File: config.mk
export PLATFORM = ihp-sg13g2
export DESIGN_NAME = burst_ctrl_flat
export DESIGN_NICKNAME = d
export VERILOG_FILES = /design/src/rtl/burst_ctrl_if.sv /design/src/rtl/burst_ctrl.sv /design/src/flat_wrapper.sv
export SDC_FILE = /design/constraint.sdc
export NUM_CORES = 1
export LEC_CHECK = 0
export BUFFER_PORTS_ARGS = -buffer_cell sg13g2_buf_1
export CAP_MARGIN = 20
export CORE_MARGIN = 25
export CORE_UTILIZATION = 40
export DETAILED_ROUTE_END_ITERATION = 8
export PLACE_DENSITY = 0.78
export SKIP_LAST_GASP = 1
export SYNTH_ARGS = -nofsm -noshare
export SYNTH_HDL_FRONTEND = slang
export SYNTH_SLANG_ARGS = --single-unit
File: constraint.sdc
create_clock -name i_clk -period 1.2 [get_ports i_clk]
set_clock_uncertainty 0.15 [all_clocks]
set_input_delay 0.18 -clock i_clk [delete_from_list [all_inputs] [get_ports i_clk]]
set_output_delay 0.18 -clock i_clk [all_outputs]
set_load 0.01 [all_outputs]
File: src/rtl/burst_ctrl_if.sv
// Cache-side request/status and AXI burst channel bundle for burst_ctrl.
// The master modport is the controller's view; slave is the environment's view.
interface burst_ctrl_if #(
    parameter int ADDR_WIDTH = 64
);
    logic                  i_start_read;
    logic                  i_start_write;
    logic [ADDR_WIDTH-1:0] i_addr;
    logic                  o_arvalid;
    logic                  i_arready;
    logic                  o_awvalid;
    logic                  i_awready;
    logic [ADDR_WIDTH-1:0] o_addr;
    logic [7:0]            o_len;
    logic                  i_rvalid;
    logic                  i_rlast;
    logic                  o_rready;
    logic                  o_wvalid;
    logic                  o_wlast;
    logic                  i_wready;
    logic                  i_bvalid;
    logic [1:0]            i_bresp;
    logic                  o_bready;
    logic                  o_fifo_write_en;
    logic                  o_fifo_start_read;
    logic                  o_fifo_start_write;
    logic                  o_busy;
    logic                  o_done;
    logic                  o_error;

    modport master (
        input  i_start_read, i_start_write, i_addr, i_arready, i_awready,
               i_rvalid, i_rlast, i_wready, i_bvalid, i_bresp,
        output o_arvalid, o_awvalid, o_addr, o_len, o_rready, o_wvalid, o_wlast,
               o_bready, o_fifo_write_en, o_fifo_start_read, o_fifo_start_write,
               o_busy, o_done, o_error
    );

    modport slave (
        output i_start_read, i_start_write, i_addr, i_arready, i_awready,
               i_rvalid, i_rlast, i_wready, i_bvalid, i_bresp,
        input  o_arvalid, o_awvalid, o_addr, o_len, o_rready, o_wvalid, o_wlast,
               o_bready, o_fifo_write_en, o_fifo_start_read, o_fifo_start_write,
               o_busy, o_done, o_error
    );
endinterface

File: src/rtl/burst_ctrl.sv
// AXI burst controller moving one cache block per refill/writeback; BLOCK_WIDTH/AXI_DATA_WIDTH
// must be a power of two. Define BURST_CTRL_ERR_CHECK_EN to flag RLAST/BRESP protocol errors.
module burst_ctrl #(
    parameter int AXI_DATA_WIDTH = 32,
    parameter int BLOCK_WIDTH    = 512,
    parameter int ADDR_WIDTH     = 64
) (
    input  logic         i_clk,
    input  logic         i_arstn,
    burst_ctrl_if.master bus
);
    localparam int BEATS       = BLOCK_WIDTH / AXI_DATA_WIDTH;
    localparam int CNT_W       = (BEATS > 1) ? $clog2(BEATS) : 1;
    localparam int OFFSET_BITS = $clog2(BLOCK_WIDTH / 8);
    localparam logic [CNT_W-1:0]      LAST_BEAT  = CNT_W'(BEATS - 1);
    localparam logic [ADDR_WIDTH-1:0] ALIGN_MASK = {ADDR_WIDTH{1'b1}} << OFFSET_BITS;

    typedef enum logic [2:0] {
        IDLE,
        AR,
        RDATA,
        AW,
        WDATA,
        BRESP,
        DONE
    } state_t;

    state_t                state_q, state_d;
    logic [CNT_W-1:0]      beatCnt_q, beatCnt_d;
    logic [ADDR_WIDTH-1:0] addr_q, addr_d;
    logic                  isWrite_q, isWrite_d;

    always_ff @(posedge i_clk or negedge i_arstn) begin
        if (!i_arstn) begin
            state_q   <= IDLE;
            beatCnt_q <= '0;
            addr_q    <= '0;
            isWrite_q <= 1'b0;
        end else begin
            state_q   <= state_d;
            beatCnt_q <= beatCnt_d;
            addr_q    <= addr_d;
            isWrite_q <= isWrite_d;
        end
    end

    // Writeback wins over refill in IDLE so a dirty victim leaves before its replacement arrives.
    always_comb begin
        state_d                = state_q;
        beatCnt_d              = beatCnt_q;
        addr_d                 = addr_q;
        isWrite_d              = isWrite_q;
        bus.o_arvalid          = 1'b0;
        bus.o_awvalid          = 1'b0;
        bus.o_rready           = 1'b0;
        bus.o_wvalid           = 1'b0;
        bus.o_wlast            = 1'b0;
        bus.o_bready           = 1'b0;
        bus.o_fifo_write_en    = 1'b0;
        bus.o_fifo_start_read  = 1'b0;
        bus.o_fifo_start_write = 1'b0;
        bus.o_done             = 1'b0;
        unique case (state_q)
            IDLE: begin
                if (bus.i_start_write) begin
                    state_d   = AW;
                    isWrite_d = 1'b1;
                    addr_d    = bus.i_addr & ALIGN_MASK;
                end else if (bus.i_start_read) begin
                    state_d   = AR;
                    isWrite_d = 1'b0;
                    addr_d    = bus.i_addr & ALIGN_MASK;
                end
            end
            AR: begin
                bus.o_arvalid         = 1'b1;
                bus.o_fifo_start_read = 1'b1;
                if (bus.i_arready) begin
                    state_d   = RDATA;
                    beatCnt_d = '0;
                end
            end
            RDATA: begin
                bus.o_rready          = 1'b1;
                bus.o_fifo_start_read = 1'b1;
                if (bus.i_rvalid) begin
                    bus.o_fifo_write_en = 1'b1;
                    beatCnt_d           = beatCnt_q + 1'b1;
                    if (beatCnt_q == LAST_BEAT) state_d = DONE;
                end
            end
            AW: begin
                bus.o_awvalid          = 1'b1;
                bus.o_fifo_start_write = 1'b1;
                if (bus.i_awready) begin
                    state_d   = WDATA;
                    beatCnt_d = '0;
                end
            end
            WDATA: begin
                bus.o_wvalid           = 1'b1;
                bus.o_wlast            = (beatCnt_q == LAST_BEAT);
                bus.o_fifo_start_write = 1'b1;
                if (bus.i_wready) begin
                    bus.o_fifo_write_en = 1'b1;
                    beatCnt_d           = beatCnt_q + 1'b1;
                    if (beatCnt_q == LAST_BEAT) state_d = BRESP;
                end
            end
            BRESP: begin
                bus.o_bready           = 1'b1;
                bus.o_fifo_start_write = 1'b1;
                if (bus.i_bvalid) state_d = DONE;
            end
            DONE: begin
                bus.o_done             = 1'b1;
                bus.o_fifo_start_read  = ~isWrite_q;
                bus.o_fifo_start_write = isWrite_q;
                state_d                = IDLE;
            end
            default: state_d = IDLE;
        endcase
    end

    assign bus.o_busy = (state_q != IDLE);
    assign bus.o_addr = addr_q;
    assign bus.o_len  = 8'(BEATS - 1);

`ifdef BURST_CTRL_ERR_CHECK_EN
    // Burst length is always set by the beat counter; RLAST/BRESP only raise a flag.
    always_comb begin
        bus.o_error = 1'b0;
        if (state_q == RDATA && bus.i_rvalid) begin
            bus.o_error = (bus.i_rlast != (beatCnt_q == LAST_BEAT));
        end else if (state_q == BRESP && bus.i_bvalid) begin
            bus.o_error = (bus.i_bresp != 2'b00);
        end
    end
`else
    assign bus.o_error = 1'b0;
`endif
endmodule

File: src/flat_wrapper.sv
// flat-port wrapper written by rule: the top's interface ports become plain ports
module burst_ctrl_flat 
#(
    parameter int AXI_DATA_WIDTH = 32,
    parameter int BLOCK_WIDTH    = 512,
    parameter int ADDR_WIDTH     = 64
)
  (i_clk, i_arstn, bus_i_start_read, bus_i_start_write, bus_i_addr, bus_i_arready, bus_i_awready, bus_i_rvalid, bus_i_rlast, bus_i_wready, bus_i_bvalid, bus_i_bresp, bus_o_arvalid, bus_o_awvalid, bus_o_addr, bus_o_len, bus_o_rready, bus_o_wvalid, bus_o_wlast, bus_o_bready, bus_o_fifo_write_en, bus_o_fifo_start_read, bus_o_fifo_start_write, bus_o_busy, bus_o_done, bus_o_error);
  burst_ctrl_if #(.ADDR_WIDTH(ADDR_WIDTH)) bus_i ();
  input  logic i_clk;
  input  logic i_arstn;
  input wire logic [$bits(bus_i.i_start_read)-1:0] bus_i_start_read;
  input wire logic [$bits(bus_i.i_start_write)-1:0] bus_i_start_write;
  input wire logic [$bits(bus_i.i_addr)-1:0] bus_i_addr;
  input wire logic [$bits(bus_i.i_arready)-1:0] bus_i_arready;
  input wire logic [$bits(bus_i.i_awready)-1:0] bus_i_awready;
  input wire logic [$bits(bus_i.i_rvalid)-1:0] bus_i_rvalid;
  input wire logic [$bits(bus_i.i_rlast)-1:0] bus_i_rlast;
  input wire logic [$bits(bus_i.i_wready)-1:0] bus_i_wready;
  input wire logic [$bits(bus_i.i_bvalid)-1:0] bus_i_bvalid;
  input wire logic [$bits(bus_i.i_bresp)-1:0] bus_i_bresp;
  output wire logic [$bits(bus_i.o_arvalid)-1:0] bus_o_arvalid;
  output wire logic [$bits(bus_i.o_awvalid)-1:0] bus_o_awvalid;
  output wire logic [$bits(bus_i.o_addr)-1:0] bus_o_addr;
  output wire logic [$bits(bus_i.o_len)-1:0] bus_o_len;
  output wire logic [$bits(bus_i.o_rready)-1:0] bus_o_rready;
  output wire logic [$bits(bus_i.o_wvalid)-1:0] bus_o_wvalid;
  output wire logic [$bits(bus_i.o_wlast)-1:0] bus_o_wlast;
  output wire logic [$bits(bus_i.o_bready)-1:0] bus_o_bready;
  output wire logic [$bits(bus_i.o_fifo_write_en)-1:0] bus_o_fifo_write_en;
  output wire logic [$bits(bus_i.o_fifo_start_read)-1:0] bus_o_fifo_start_read;
  output wire logic [$bits(bus_i.o_fifo_start_write)-1:0] bus_o_fifo_start_write;
  output wire logic [$bits(bus_i.o_busy)-1:0] bus_o_busy;
  output wire logic [$bits(bus_i.o_done)-1:0] bus_o_done;
  output wire logic [$bits(bus_i.o_error)-1:0] bus_o_error;
  assign bus_i.i_start_read = bus_i_start_read;
  assign bus_i.i_start_write = bus_i_start_write;
  assign bus_i.i_addr = bus_i_addr;
  assign bus_i.i_arready = bus_i_arready;
  assign bus_i.i_awready = bus_i_awready;
  assign bus_i.i_rvalid = bus_i_rvalid;
  assign bus_i.i_rlast = bus_i_rlast;
  assign bus_i.i_wready = bus_i_wready;
  assign bus_i.i_bvalid = bus_i_bvalid;
  assign bus_i.i_bresp = bus_i_bresp;
  assign bus_o_arvalid = bus_i.o_arvalid;
  assign bus_o_awvalid = bus_i.o_awvalid;
  assign bus_o_addr = bus_i.o_addr;
  assign bus_o_len = bus_i.o_len;
  assign bus_o_rready = bus_i.o_rready;
  assign bus_o_wvalid = bus_i.o_wvalid;
  assign bus_o_wlast = bus_i.o_wlast;
  assign bus_o_bready = bus_i.o_bready;
  assign bus_o_fifo_write_en = bus_i.o_fifo_write_en;
  assign bus_o_fifo_start_read = bus_i.o_fifo_start_read;
  assign bus_o_fifo_start_write = bus_i.o_fifo_start_write;
  assign bus_o_busy = bus_i.o_busy;
  assign bus_o_done = bus_i.o_done;
  assign bus_o_error = bus_i.o_error;
  burst_ctrl #(.AXI_DATA_WIDTH(AXI_DATA_WIDTH), .BLOCK_WIDTH(BLOCK_WIDTH), .ADDR_WIDTH(ADDR_WIDTH)) u_core (.i_clk(i_clk), .i_arstn(i_arstn), .bus(bus_i));
endmodule
# After elaboration in Yosys (flattened, before gate mapping)
# Index checks and enable logic that the tools add are counted.
# word_totals
elab_cells	61
n_memories	0
latch_bits	0
rom_bits	0
ram_bits	0
reg_bits	72
inputBits	76
# op_classes
shifts	0
add_sub_neg	1
n_eq_ne	15
n_bitwise	1
n_mux	31
order_cmp	0
n_div	0
n_reduce_logical	9
n_mul	0
# op_table
op	n
2-to-1 mux 64 bit	2
2-to-1 mux 3 bit	9
case mux 3 bit (6 select lines)	1
2-to-1 mux 4 bit	4
case mux 4 bit (4 select lines)	1
2-to-1 mux 1 bit	11
inequality test 2 bit, second input constant	5
== test 3 bit, second input constant	3
AND reduction 8 bit	1
== test 3 x 2 -> 1 bit, second input constant	2
case mux 1 bit (2 select lines)	3
AND reduction 5 bit	1
adder 4 x 1 -> 4 bit, second input constant	1
== test 4 bit, second input constant	1
inequality test 2 x 1 -> 1 bit, second input constant	2
nonzero test 4 bit	1
== test 3 x 1 -> 1 bit, second input constant	1
zero test 3 bit	1
inequality test 3 bit, second input constant	1
nonzero test 3 bit	1
OR reduction 3 bit	1
AND reduction 2 bit	1
nonzero test 2 bit	1
OR reduction 2 bit	1
inverter 1 bit	1

# Longest topological paths before layout
# Gate-level depths: netlist of the first run.
# depth
word_depth	4
ltp_mapped	7
depth_no_buf	5

# Worst setup path before layout of the first run
# OpenSTA, ideal clock, no wires.
# synth_path
path_type	register to register
start	register u_core.state_q[2]
end	register u_core.beatCnt_q[1]
setup_slack_ns	0.037
path_stages_with_launch	7
arrival_ns	0.894
cell_sequence	dfrbpq_1 buf_8 xor2_1 and2_1 and4_1 nand3b_1 nand2_1
# synth_via
elab_chain_cells	3
elab_cells_between_ends	11
cone_classes	eq/ne (8); mux (1); reduce/logical (2)
# synth_rtl
element	line	rtl
start: declaration	burst_ctrl.sv:28	state_t state_q, state_d;
start signal: assignment	burst_ctrl.sv:40	state_q <= state_d;
== test 3 x 1 -> 1 bit (tied with other cells)	burst_ctrl.sv:63	unique case (state_q)
nonzero test 4 bit (no line) / inequality test 2 bit (equally long branches)	n/a	
AND reduction 5 bit (no line)	n/a	
end signal: assignment	burst_ctrl.sv:41	beatCnt_q <= beatCnt_d;
end: declaration	burst_ctrl.sv:29	logic [CNT_W-1:0] beatCnt_q, beatCnt_d;
# Several ways; a longest one is shown, not always the timed one.
# A chain may end at the register's enable or synchronous reset.

# Worst setup path in the final report of the first run
# layout_path
start	register u_core.state_q[0]
end	output port bus_o_fifo_write_en
# layout_via
elab_chain_cells	2
elab_cells_between_ends	3
cone_classes	eq/ne (2); mux (1)
# layout_rtl
element	line	rtl
== test 3 bit / == test 3 x 2 -> 1 bit (equally long branches)	burst_ctrl.sv:63	
case mux 1 bit (2 select lines) *	burst_ctrl.sv:63	
end: declaration	flat_wrapper.sv:30	output wire logic [$bits(bus_i.o_fifo_write_en)-1:0] bus_o_fifo_write_en;
# Mark *: on every way between the ends. The rest lies on a longest branch, timed or not.

==> results.py, run 1 <==
metrics = {
    "place": {
        "gp_congestion": 0.5533,
        "dp_worst_setup_slack_ps": -79.31,
        "post-dp-hpwl_mm": 10.31,
        "dpl-instance-area_um2": 6610,
        "placed_cells": 402,
        "portBuffers": 135,
    },
    "die": {
        "die-area_um2": 27220,
        "num_io_pins": 160,
        "coreArea_um2": 12950,
        "num_rows": 30,
        "fp.dieW_um": 165.0,
        "start_util_pct": 40.83,
        "fp.dieH_um": 165.0,
        "tap_cells": 0,
    },
    "cts": {
        "clkSlewWorstSetupHoldPaths_ps": 30,
        "cts_sinks": 66,
        "ctsRootBufferMaster": "buf_4",
        "numCtsBuffers": 17,
        "htreeDepth": 4,
        "clock_path_buffers": 2,
        "insertion_delay_ps": 330,
        "cts_tree": "done",
    },
    "flow_run": {
        "drv_cap": 0,
    },
    "setup_path": {
        "r2r_setup_slack_ps": -40,
        "cp_slowest_stage_delay_ps": 230,
        "endpoint_kind": "primary output",
        "critPathMaxFanout": 5,
        "r2r-start": "u_core.state_q[0]",
        "slowest_stage": "dfrbpq_2",
        "start_kind": "flop",
        "cp-startpoint": "u_core.state_q[0]",
        "crit_required_ps": 870,
        "crit_path_cell_trace": "buf_8 -> a21o_1 -> mux2_1 -> and4_1 -> buf_2",
        "criticalPathCategory": "reg -> out",
        "arrival_ps": 1110,
        "worstRegToRegCells": 8,
        "r2r-end": "u_core.state_q[0]",
    },
    "grt": {
        "grt_overflow": 0,
        "grt_pass1_wl_mm": 21.72,
        "groute.usage.overall_pct": 7.505,
        "grt_most_used_layer": "Metal2",
        "antenna_found_initial": 0,
        "grt_max_degree": 17,
        "use_metal3_pct": 10.74,
        "grt_use_metal2_pct": 20.42,
        "grt_pass1_vias": 2769,
        "metal4_usage_pct": 0,
    },
    "run_status": {
        "violations": "fanout limit, setup timing",
        "status": "finished, violations left",
    },
    "timing": {
        "grt_setup_unrepaired": "yes",
        "post-route-min-period_ps": 1440,
        "tightest_slew_ps": 192.7,
        "relSlewSlack_pct": 92.31,
        "setup_violations": 43,
        "drv_fanout": 1,
        "finalCritPeriodShare_pct": 120.0,
        "slew_violations": 0,
        "hold_slack_ps": 18.54,
        "finalHoldViolCount": 0,
        "fmax_ghz": 0.6944,
        "fin_ws_ps": -240.0,
    },
    "synthesis": {
        "syn-cell-area_um2": 5289,
        "synth_seq_cells": 66,
        "yosys-top-cells-area": "dfrbpq_1 (61%), mux2_1 (21%), buf_8 (2.2%)",
        "yosys.area.top_type_share_pct": 61.13,
        "yosysWarningCount": 1,
        "synthCells": 227,
        "synth_cell_types": 28,
        "syn_avg_cell_area_um2": 23.30,
        "ys.flop_type": "dfrbpq_1",
        "post-synth-top-count-cell": "dfrbpq_1",
        "synth_common_cells": "dfrbpq_1 (66), mux2_1 (61), buf_1 (15)",
        "yosysSeqAreaShare_pct": 61.13,
        "yosysTopAreaCell": "dfrbpq_1",
    },
    "route": {
        "via_per_inst": 5.268,
        "antenna_left": 0,
        "vias": 2671,
        "drt_iter0_drc": 165,
        "first_pass_iters": 4,
        "wl_per_cell_um": 29.93,
        "drc_errors": 0,
        "wirelength_mm": 15.17,
    },
    "power_and_ir_drop": {
        "leakage_nw": 353.1,
        "vdd_drop_max_mv": 11.13,
        "p_per_area_nw_per_um2": 1241,
    },
    "worst_hold_path": {
        "hp-class": "in -> async",
    },
    "final_layout": {
        "syn2layout_area_growth_pct": 66.79,
        "nNetsFinal": 571,
        "layout.cells.non_filler": 507,
        "drive_above_1_share_pct": 16.57,
        "n_antenna_cell": 0,
        "final_area_um2": 8822,
    },
}
## flip-flops by register name, summed over array words and instances, names as in the netlist
register,flops
u_core.isWrite_q,1
u_core.bus.o_addr,58
u_core.beatCnt_q,4
u_core.state_q,3
## power by group
part	total (W)	switching [W]	internal [W]
logic	0.00436	0.00175	0.00261
registers	0.00491	0.000397	0.00452
clock network	0.00168	0.000639	0.00104
## area by class of cell
class	count	area, µm²
Inverter	6	43.55
Tie cell	15	108.9
Sequential cell	66	3239
Clock inverter	14	76.20
Timing Repair Buffer	261	3193
Multi-Input combinational cell	128	1769
Fill cell	575	4133
Clock buffer	17	391.9
## critical path, delay by kind of cell (launching register included)
kind | cells | cell delay [ps]
AO/OA/AOI/OAI | 1 | 100
buffers and inverters | 2 | 190
multiplexers | 1 | 110
AND/OR/NAND/NOR | 1 | 150
flip-flops | 1 | 230
## through the flow
stage / util [%] / power, W / setup TNS [ps]
floorplan: - / 0.006800 / 0
global placement: 51.02 / 0.008034 / -1060
detailed placement: 51.02 / 0.008134 / -1738
CTS: 64.75 / 0.01036 / -1640
global route: 68.10 / 0.01149 / -5519
finish: 68.10 / 0.01095 / -2160
## layout by cell type, fill, tap and decap left out, drive strengths merged
master         n
a21o           2
a21oi          1
a22oi          4
and2           3
and3           2
and4           1
buf          217
dfrbpq        66
dlygate4sd3   61
inv           20
mux2          61
nand2         11
nand2b         3
nand3          7
nand3b         3
nand4          1
nor2          14
nor2b          4
nor3           2
o21ai          7
or2            1
tiehi          4
tielo         11
xor2           1
## cells by family (layout without fill, tap and decap cells)
logic type | Yosys count | after routing | synth area share (%)
multiplexers | 61 | 61 | 20.93
flip-flops | 66 | 66 | 61.13
other | 2 | 15 | 0.2745
AND/OR/NAND/NOR | 52 | 52 | 8.748
buffers and inverters | 31 | 298 | 5.969
AO/OA/AOI/OAI | 14 | 14 | 2.673
XOR/XNOR | 1 | 1 | 0.2745
## timing repair
action	4_1_cts	5_1_grt
hold buffers	61	0
hold endpoints to repair	60	0
endpoints found under the setup margin	60	75
gates resized for setup	39	40
pin swaps	7	12
setup buffers	10	10
## how the worst max path moves through the flow
stage                             to  slack, ps  cells after the start
2_1_floorplan    u_core.beatCnt_q[1]         40                      6
3_3_place_gp   u_core.bus.o_addr[55]        -50                      6
3_5_place_dp   u_core.bus.o_addr[12]        -80                      6
4_1_cts          bus_o_fifo_write_en       -240                      5
5_1_grt                  bus_o_wlast       -310                      7
6_report         bus_o_fifo_write_en       -240                      5
## routing by layer
metal	up-vias	share of wire (%)	routed length, µm
Metal1	1366	-	-
Metal2	1233	56	8530
Metal3	72	41	6181
Metal4	0	3.0	460
Metal5	-	0	0
No activity file was read; power rests on OpenSTA's default activity.
==> run 2: changes to the inputs <==
--- a/config.mk
+++ b/config.mk
@@ -10,7 +10,7 @@
 export CORE_MARGIN = 25
 export CORE_UTILIZATION = 40
 export DETAILED_ROUTE_END_ITERATION = 8
-export PLACE_DENSITY = 0.78
+export PLACE_DENSITY = 0.75
 export SKIP_LAST_GASP = 1
 export SYNTH_ARGS = -nofsm -noshare
 export SYNTH_HDL_FRONTEND = slang
==> constraint.sdc (replaced) <==
create_clock -name i_clk -period 1.9 [get_ports i_clk]
set_clock_uncertainty 0.15 [all_clocks]
set_input_delay 0.285 -clock i_clk [delete_from_list [all_inputs] [get_ports i_clk]]
set_output_delay 0.285 -clock i_clk [all_outputs]
set_load 0.01 [all_outputs]
==> run 2 against run 1 <==
  * The flow finishes with violations (fanout limit)
  * First-iteration DRC count down 10%
  * Core utilization down 8.3 points
  * Routed wire length down 4.4%
  * Sequential power down 37%
==> results.py, run 2 (synthesized netlist as in run 1, its figures left out) <==
metrics = {
    "run_status": {
        "status": "finished, violations left",
        "violations": "fanout limit",
    },
    "cts": {
        "cts_tree": "done",
        "cts_sinks": 66,
        "clock_path_buffers": 2,
        "clkSlewWorstSetupHoldPaths_ps": 30,
        "insertion_delay_ps": 330,
        "cts_setup_buffers": 0,
        "ctsRootBufferMaster": "buf_4",
        "htreeDepth": 4,
        "numCtsBuffers": 17,
    },
    "route": {
        "wirelength_mm": 14.50,
        "drc_errors": 0,
        "drt_iter0_drc": 148,
        "first_pass_iters": 4,
        "wl_metal4_um": 154,
        "antenna_left": 0,
        "wirelength_metal2_mm": 7.526,
        "wl_per_cell_um": 31.18,
        "vias": 2505,
        "via_per_inst": 5.387,
        "wl_metal3_mm": 6.820,
    },
    "place": {
        "portBuffers": 135,
        "gp_congestion": 0.5583,
        "post-dp-hpwl_mm": 10.12,
        "placed_cells": 377,
    },
    "setup_path": {
        "worstRegToRegCells": 6,
        "critPathMaxFanout": 7,
        "r2r-end": "u_core.bus.o_addr[21]",
        "r2r-start": "u_core.state_q[0]",
        "slowest_stage": "dfrbpq_1",
        "arrival_ps": 1290,
        "r2r_setup_slack_ps": 440,
        "criticalPathCategory": "reg -> out",
        "cp_slowest_stage_delay_ps": 250,
        "crit_required_ps": 1460,
        "start_kind": "flop",
        "endpoint_kind": "primary output",
        "crit_path_cell_trace": "buf_2 -> nand2b_1 -> or2_1 -> and4_1 -> buf_1",
    },
    "die": {
        "die-area_um2": 27220,
        "fp.dieW_um": 165.0,
        "coreArea_um2": 12950,
        "tap_cells": 0,
        "fp.dieH_um": 165.0,
        "start_util_pct": 40.83,
        "num_io_pins": 160,
        "num_rows": 30,
    },
    "timing": {
        "setup-tns-final_ps": 0,
        "setup_violations": 0,
        "post-route-min-period_ps": 1729,
        "finalCritPeriodShare_pct": 91.00,
        "relSlewSlack_pct": 90.34,
        "finalHoldViolCount": 0,
        "fmax_ghz": 0.5784,
        "drv_fanout": 1,
        "tightest_slew_ps": 242.3,
        "slew_violations": 0,
        "grt_setup_unrepaired": "no",
    },
    "power_and_ir_drop": {
        "p_sw_share_pct": 26.04,
        "intPower_w": 0.004536,
        "vdd_drop_max_mv": 9.966,
        "power_frac_comb_pct": 32.1,
        "leakage_nw": 395.5,
        "p_per_area_nw_per_um2": 792.0,
        "pwr-share-seq_pct": 50.6,
        "switchingPower_w": 0.001598,
        "p_clk_share_pct": 17.3,
    },
    "grt": {
        "grt_pass1_vias": 2664,
        "grt_overflow": 0,
        "groute.usage.overall_pct": 7.110,
        "grt_max_degree": 17,
        "grt_pass1_wl_mm": 20.49,
        "antenna_found_initial": 0,
    },
    "worst_hold_path": {
        "hp-class": "in -> reg",
        "hp-start": "bus_i_addr[29]",
        "holdPathStages": 2,
        "holdPathEnd": "u_core.bus.o_addr[29]",
    },
    "final_layout": {
        "nNetsFinal": 529,
        "drive_above_1_share_pct": 6.022,
        "syn2layout_area_growth_pct": 46.45,
        "fin_util_pct": 59.79,
        "final_common_cell": "buf_1",
        "largest_register_ffs": 58,
        "n_antenna_cell": 0,
        "layout.cells.non_filler": 465,
        "final_cell_mix": "buf_1 (153), dfrbpq_1 (66), mux2_1 (61), dlygate4sd3_1 (57), inv_1 (20)",
    },
    "flow_run": {
        "drv_cap": 0,
    },
}
## run 2: changes by cell type in the layout (fill, tap and decap cells not counted), sizes merged
cell	before	now
buf	217	179
dlygate4sd3	61	57
## run 2: worst max path at each step
stage	start	to	slack (ps)	cells after the start
4_1_cts	u_core.state_q[2]	bus_o_fifo_write_en	110	5
3_5_place_dp	u_core.state_q[0]	u_core.bus.o_addr[23]	470	6
2_1_floorplan	u_core.state_q[2]	bus_o_fifo_write_en	710	4
5_1_grt	u_core.state_q[2]	bus_o_fifo_write_en	40	5
6_report	u_core.state_q[2]	bus_o_fifo_write_en	170	5
3_3_place_gp	u_core.state_q[2]	bus_o_fifo_write_en	480	5
## run 2: repair_timing
action | CTS | global route
hold buffers | 53 | 4
hold endpoints to repair | 53 | 4
resized for setup | 0 | 1
endpoints found under the setup margin | 0 | 1
## run 2: worst max-delay path: cells and delay by family, from the launching register on
| family | cells | cell delay [ps] |
|---|---|---|
| flip-flops | 1 | 250 |
| AND/OR/NAND/NOR | 3 | 440 |
| buffers and inverters | 2 | 270 |
## run 2: stage by stage
| stage | power (W) | setup slack (ps) | hold slack, ps | area [µm²] |
|---|---|---|---|---|
| after CTS | 0.006126 | 105.6 | 0.3915 | 7679 |
| final | 0.006134 | 171.0 | 11.22 | 7746 |
| after global placement | 0.004929 | 477.1 | 156.4 | 6345 |
| after floorplan | 0.004295 | 709.6 | 136.7 | 5383 |
| after detailed placement | 0.004983 | 465.4 | 158.9 | 6345 |
| after global routing | 0.006439 | 37.48 | 0.06295 | 7746 |
## run 2: area by class of cell
cell class / count / area (µm²)
fillers: 620 / 5209
multi-input cells: 128 / 1725
flip-flops and latches: 66 / 3233
clock inverters: 14 / 76.20
repair buffers: 219 / 2177
inverters: 6 / 32.66
clock buffers: 17 / 391.9
tie cells: 15 / 108.9
## run 2: power by group through the flow
stage	sequential, W	combinational (W)	clock, W
after floorplan	0.00318	0.00111	0
after global placement	0.00308	0.00185	0
after detailed placement	0.00310	0.00188	0
after CTS	0.00309	0.00196	0.00108
after global routing	0.00315	0.00214	0.00114
final	0.00310	0.00197	0.00106
## run 2: routing by layer
layer	share of wire (%)	global-route usage [%]	vias up
Metal1	-	-	1274
Metal2	52	17.63	1205
Metal3	47	11.50	26
Metal4	1.1	0	0
Metal5	0	0	-
==> run 3: changes to the inputs <==
==> constraint.sdc (replaced) <==
create_clock -name i_clk -period 2 [get_ports i_clk]
set_clock_uncertainty 0.15 [all_clocks]
set_input_delay 0.3 -clock i_clk [delete_from_list [all_inputs] [get_ports i_clk]]
set_output_delay 0.3 -clock i_clk [all_outputs]
set_load 0.01 [all_outputs]
==> run 3 against run 2 <==
  * The flow still finishes with violations (fanout limit)
  * Hold slack about the same
  * Via count shrank 7.9%
  * Non-clock buffer count fell by 27
  * Combinational power decreased by 9%
  * Flip-flop and latch count unchanged
  * Core utilization down 3.6 points
  * Global-route usage down 0.98 points
  * Clock power shrank 6%
  * First-iteration DRC count is 19% lower
  * Design area fell by 6.1%
  * Total power fell by 6.7%
  * Worst setup slack improved by 27 ps
  * Critical endpoint is now u_core.bus.o_addr[22]
  * Highest routed layer unchanged
==> results.py, run 3 (synthesized netlist as in run 1, its figures left out) <==
metrics = {
    "worst_hold_path": {
        "hp-class": "in -> reg",
        "hp-start": "bus_i_addr[55]",
    },
    "timing": {
        "slew_violations": 0,
        "relSlewSlack_pct": 90.07,
        "grt_setup_unrepaired": "no",
        "finalHoldViolCount": 0,
        "setup-tns-final_ps": 0,
        "drv_fanout": 1,
        "fmax_ghz": 0.5549,
        "finalCritPeriodShare_pct": 90.10,
        "setup_violations": 0,
        "post-route-min-period_ps": 1802,
        "tightest_slew_ps": 248.9,
    },
    "grt": {
        "grt_pass1_wl_mm": 17.70,
        "groute.usage.overall_pct": 6.133,
        "antenna_found_initial": 0,
        "grt_overflow": 0,
        "grt_max_degree": 17,
        "grt_pass1_vias": 2377,
    },
    "run_status": {
        "violations": "fanout limit",
        "status": "finished, violations left",
    },
    "cts": {
        "numCtsBuffers": 17,
        "clkSlewWorstSetupHoldPaths_ps": 30,
        "cts_tree": "done",
        "htreeDepth": 4,
        "ctsRootBufferMaster": "buf_4",
        "cts_sinks": 66,
        "clock_path_buffers": 2,
        "insertion_delay_ps": 330,
    },
    "route": {
        "first_pass_iters": 4,
        "wirelength_mm": 13.18,
        "wl_per_cell_um": 30.10,
        "antenna_left": 0,
        "via_per_inst": 5.269,
        "vias": 2308,
        "drc_errors": 0,
        "drt_iter0_drc": 120,
    },
    "power_and_ir_drop": {
        "p_per_area_nw_per_um2": 787.1,
        "intPower_w": 0.004253,
        "switchingPower_w": 0.001472,
        "vdd_drop_max_mv": 12.43,
        "leakage_nw": 412.7,
        "p_sw_share_pct": 25.71,
        "p_clk_share_pct": 17.5,
        "power_frac_comb_pct": 31.2,
        "pwr-share-seq_pct": 51.2,
    },
    "die": {
        "fp.dieH_um": 165.0,
        "num_io_pins": 160,
        "num_rows": 30,
        "start_util_pct": 40.83,
        "coreArea_um2": 12950,
        "tap_cells": 0,
        "die-area_um2": 27220,
        "fp.dieW_um": 165.0,
    },
    "setup_path": {
        "criticalPathCategory": "reg -> reg",
        "start_kind": "flop",
        "crit_required_ps": 2060,
        "critPathMaxFanout": 8,
        "endpoint_kind": "flop",
        "r2r-start": "u_core.state_q[2]",
        "arrival_ps": 1860,
        "cp-startpoint": "u_core.state_q[2]",
    },
    "place": {
        "gp_congestion": 0.5596,
        "portBuffers": 135,
        "dpl-instance-area_um2": 6298,
        "post-dp-hpwl_mm": 10.17,
    },
    "final_layout": {
        "syn2layout_area_growth_pct": 37.53,
        "n_antenna_cell": 0,
        "final_cell_mix": "buf_1 (155), dfrbpq_1 (66), mux2_1 (61), dlygate4sd3_1 (31), inv_1 (20)",
        "largest_register_ffs": 58,
        "nNetsFinal": 502,
        "final_common_cell": "buf_1",
        "drive_above_1_share_pct": 5.708,
        "final_area_um2": 7274,
    },
    "flow_run": {
        "drv_cap": 0,
    },
}
[run 3: final cells by class]
class,count,area [µm²]
flip-flops and latches,66,3233
multi-input cells,128,1725
tie cells,15,108.9
clock inverters,14,76.20
repair buffers,192,1706
clock buffers,17,391.9
inverters,6,32.66
fillers,660,5681
[run 3: final timing paths]
path	slack (ps)	cells past startpoint	endpoint
max reg2reg	200	8	u_core.bus.o_addr[22]
min reg2reg	160	1	u_core.bus.o_addr[48]
max in group asynchronous	1050	3	u_core.bus.o_addr[55]
max	200	8	u_core.bus.o_addr[22]
min	10	2	u_core.bus.o_addr[55]
min in group asynchronous	110	1	u_core.bus.o_addr[16]
[run 3: power groups by stage]
stage               clock network [W]  registers (W)  logic [W]
floorplan                           0        0.00302    0.00106
global placement                    0        0.00292    0.00172
detailed placement                  0        0.00294    0.00175
CTS                           0.00102        0.00293    0.00178
global route                  0.00109        0.00299    0.00196
finish                        0.00100        0.00293    0.00179
[run 3: metrics by stage]
step	worst slack [ps]	utilization [%]	hold slack (ps)	total power, W	cells
after floorplan	794.6	-	136.7	0.004080	240
after CTS	93.21	52.98	0.02465	0.005738	413
after global placement	515.1	48.50	157.2	0.004644	374
final	198.0	56.15	10.77	0.005726	438
after detailed placement	124.7	48.61	157.9	0.004698	376
after global routing	84.93	56.15	0.2602	0.006037	438
[run 3: what timing repair did]
action,4_1_cts,5_1_grt
gates resized for setup,0,1
hold buffers,6,25
setup endpoints to repair,0,1
hold endpoints to repair,6,25
setup buffers,0,0
[run 3: metal layers]
metal	vias up	wire, µm	part of all wire, %	global-route usage, %
Metal1	1218	-	-	-
Metal2	1058	6677	51	14.45
Metal3	32	6399	49	10.50
Metal4	0	107	0.81	0
Metal5	-	0	0	0
[run 3: worst max-delay path: stages, from the launching register on]
cell      delay, ps
dfrbpq_1        240
nor3_2          150
inv_1            80
nor2_2          220
buf_8           150
buf_4            90
buf_1           200
buf_2           210
mux2_1          200
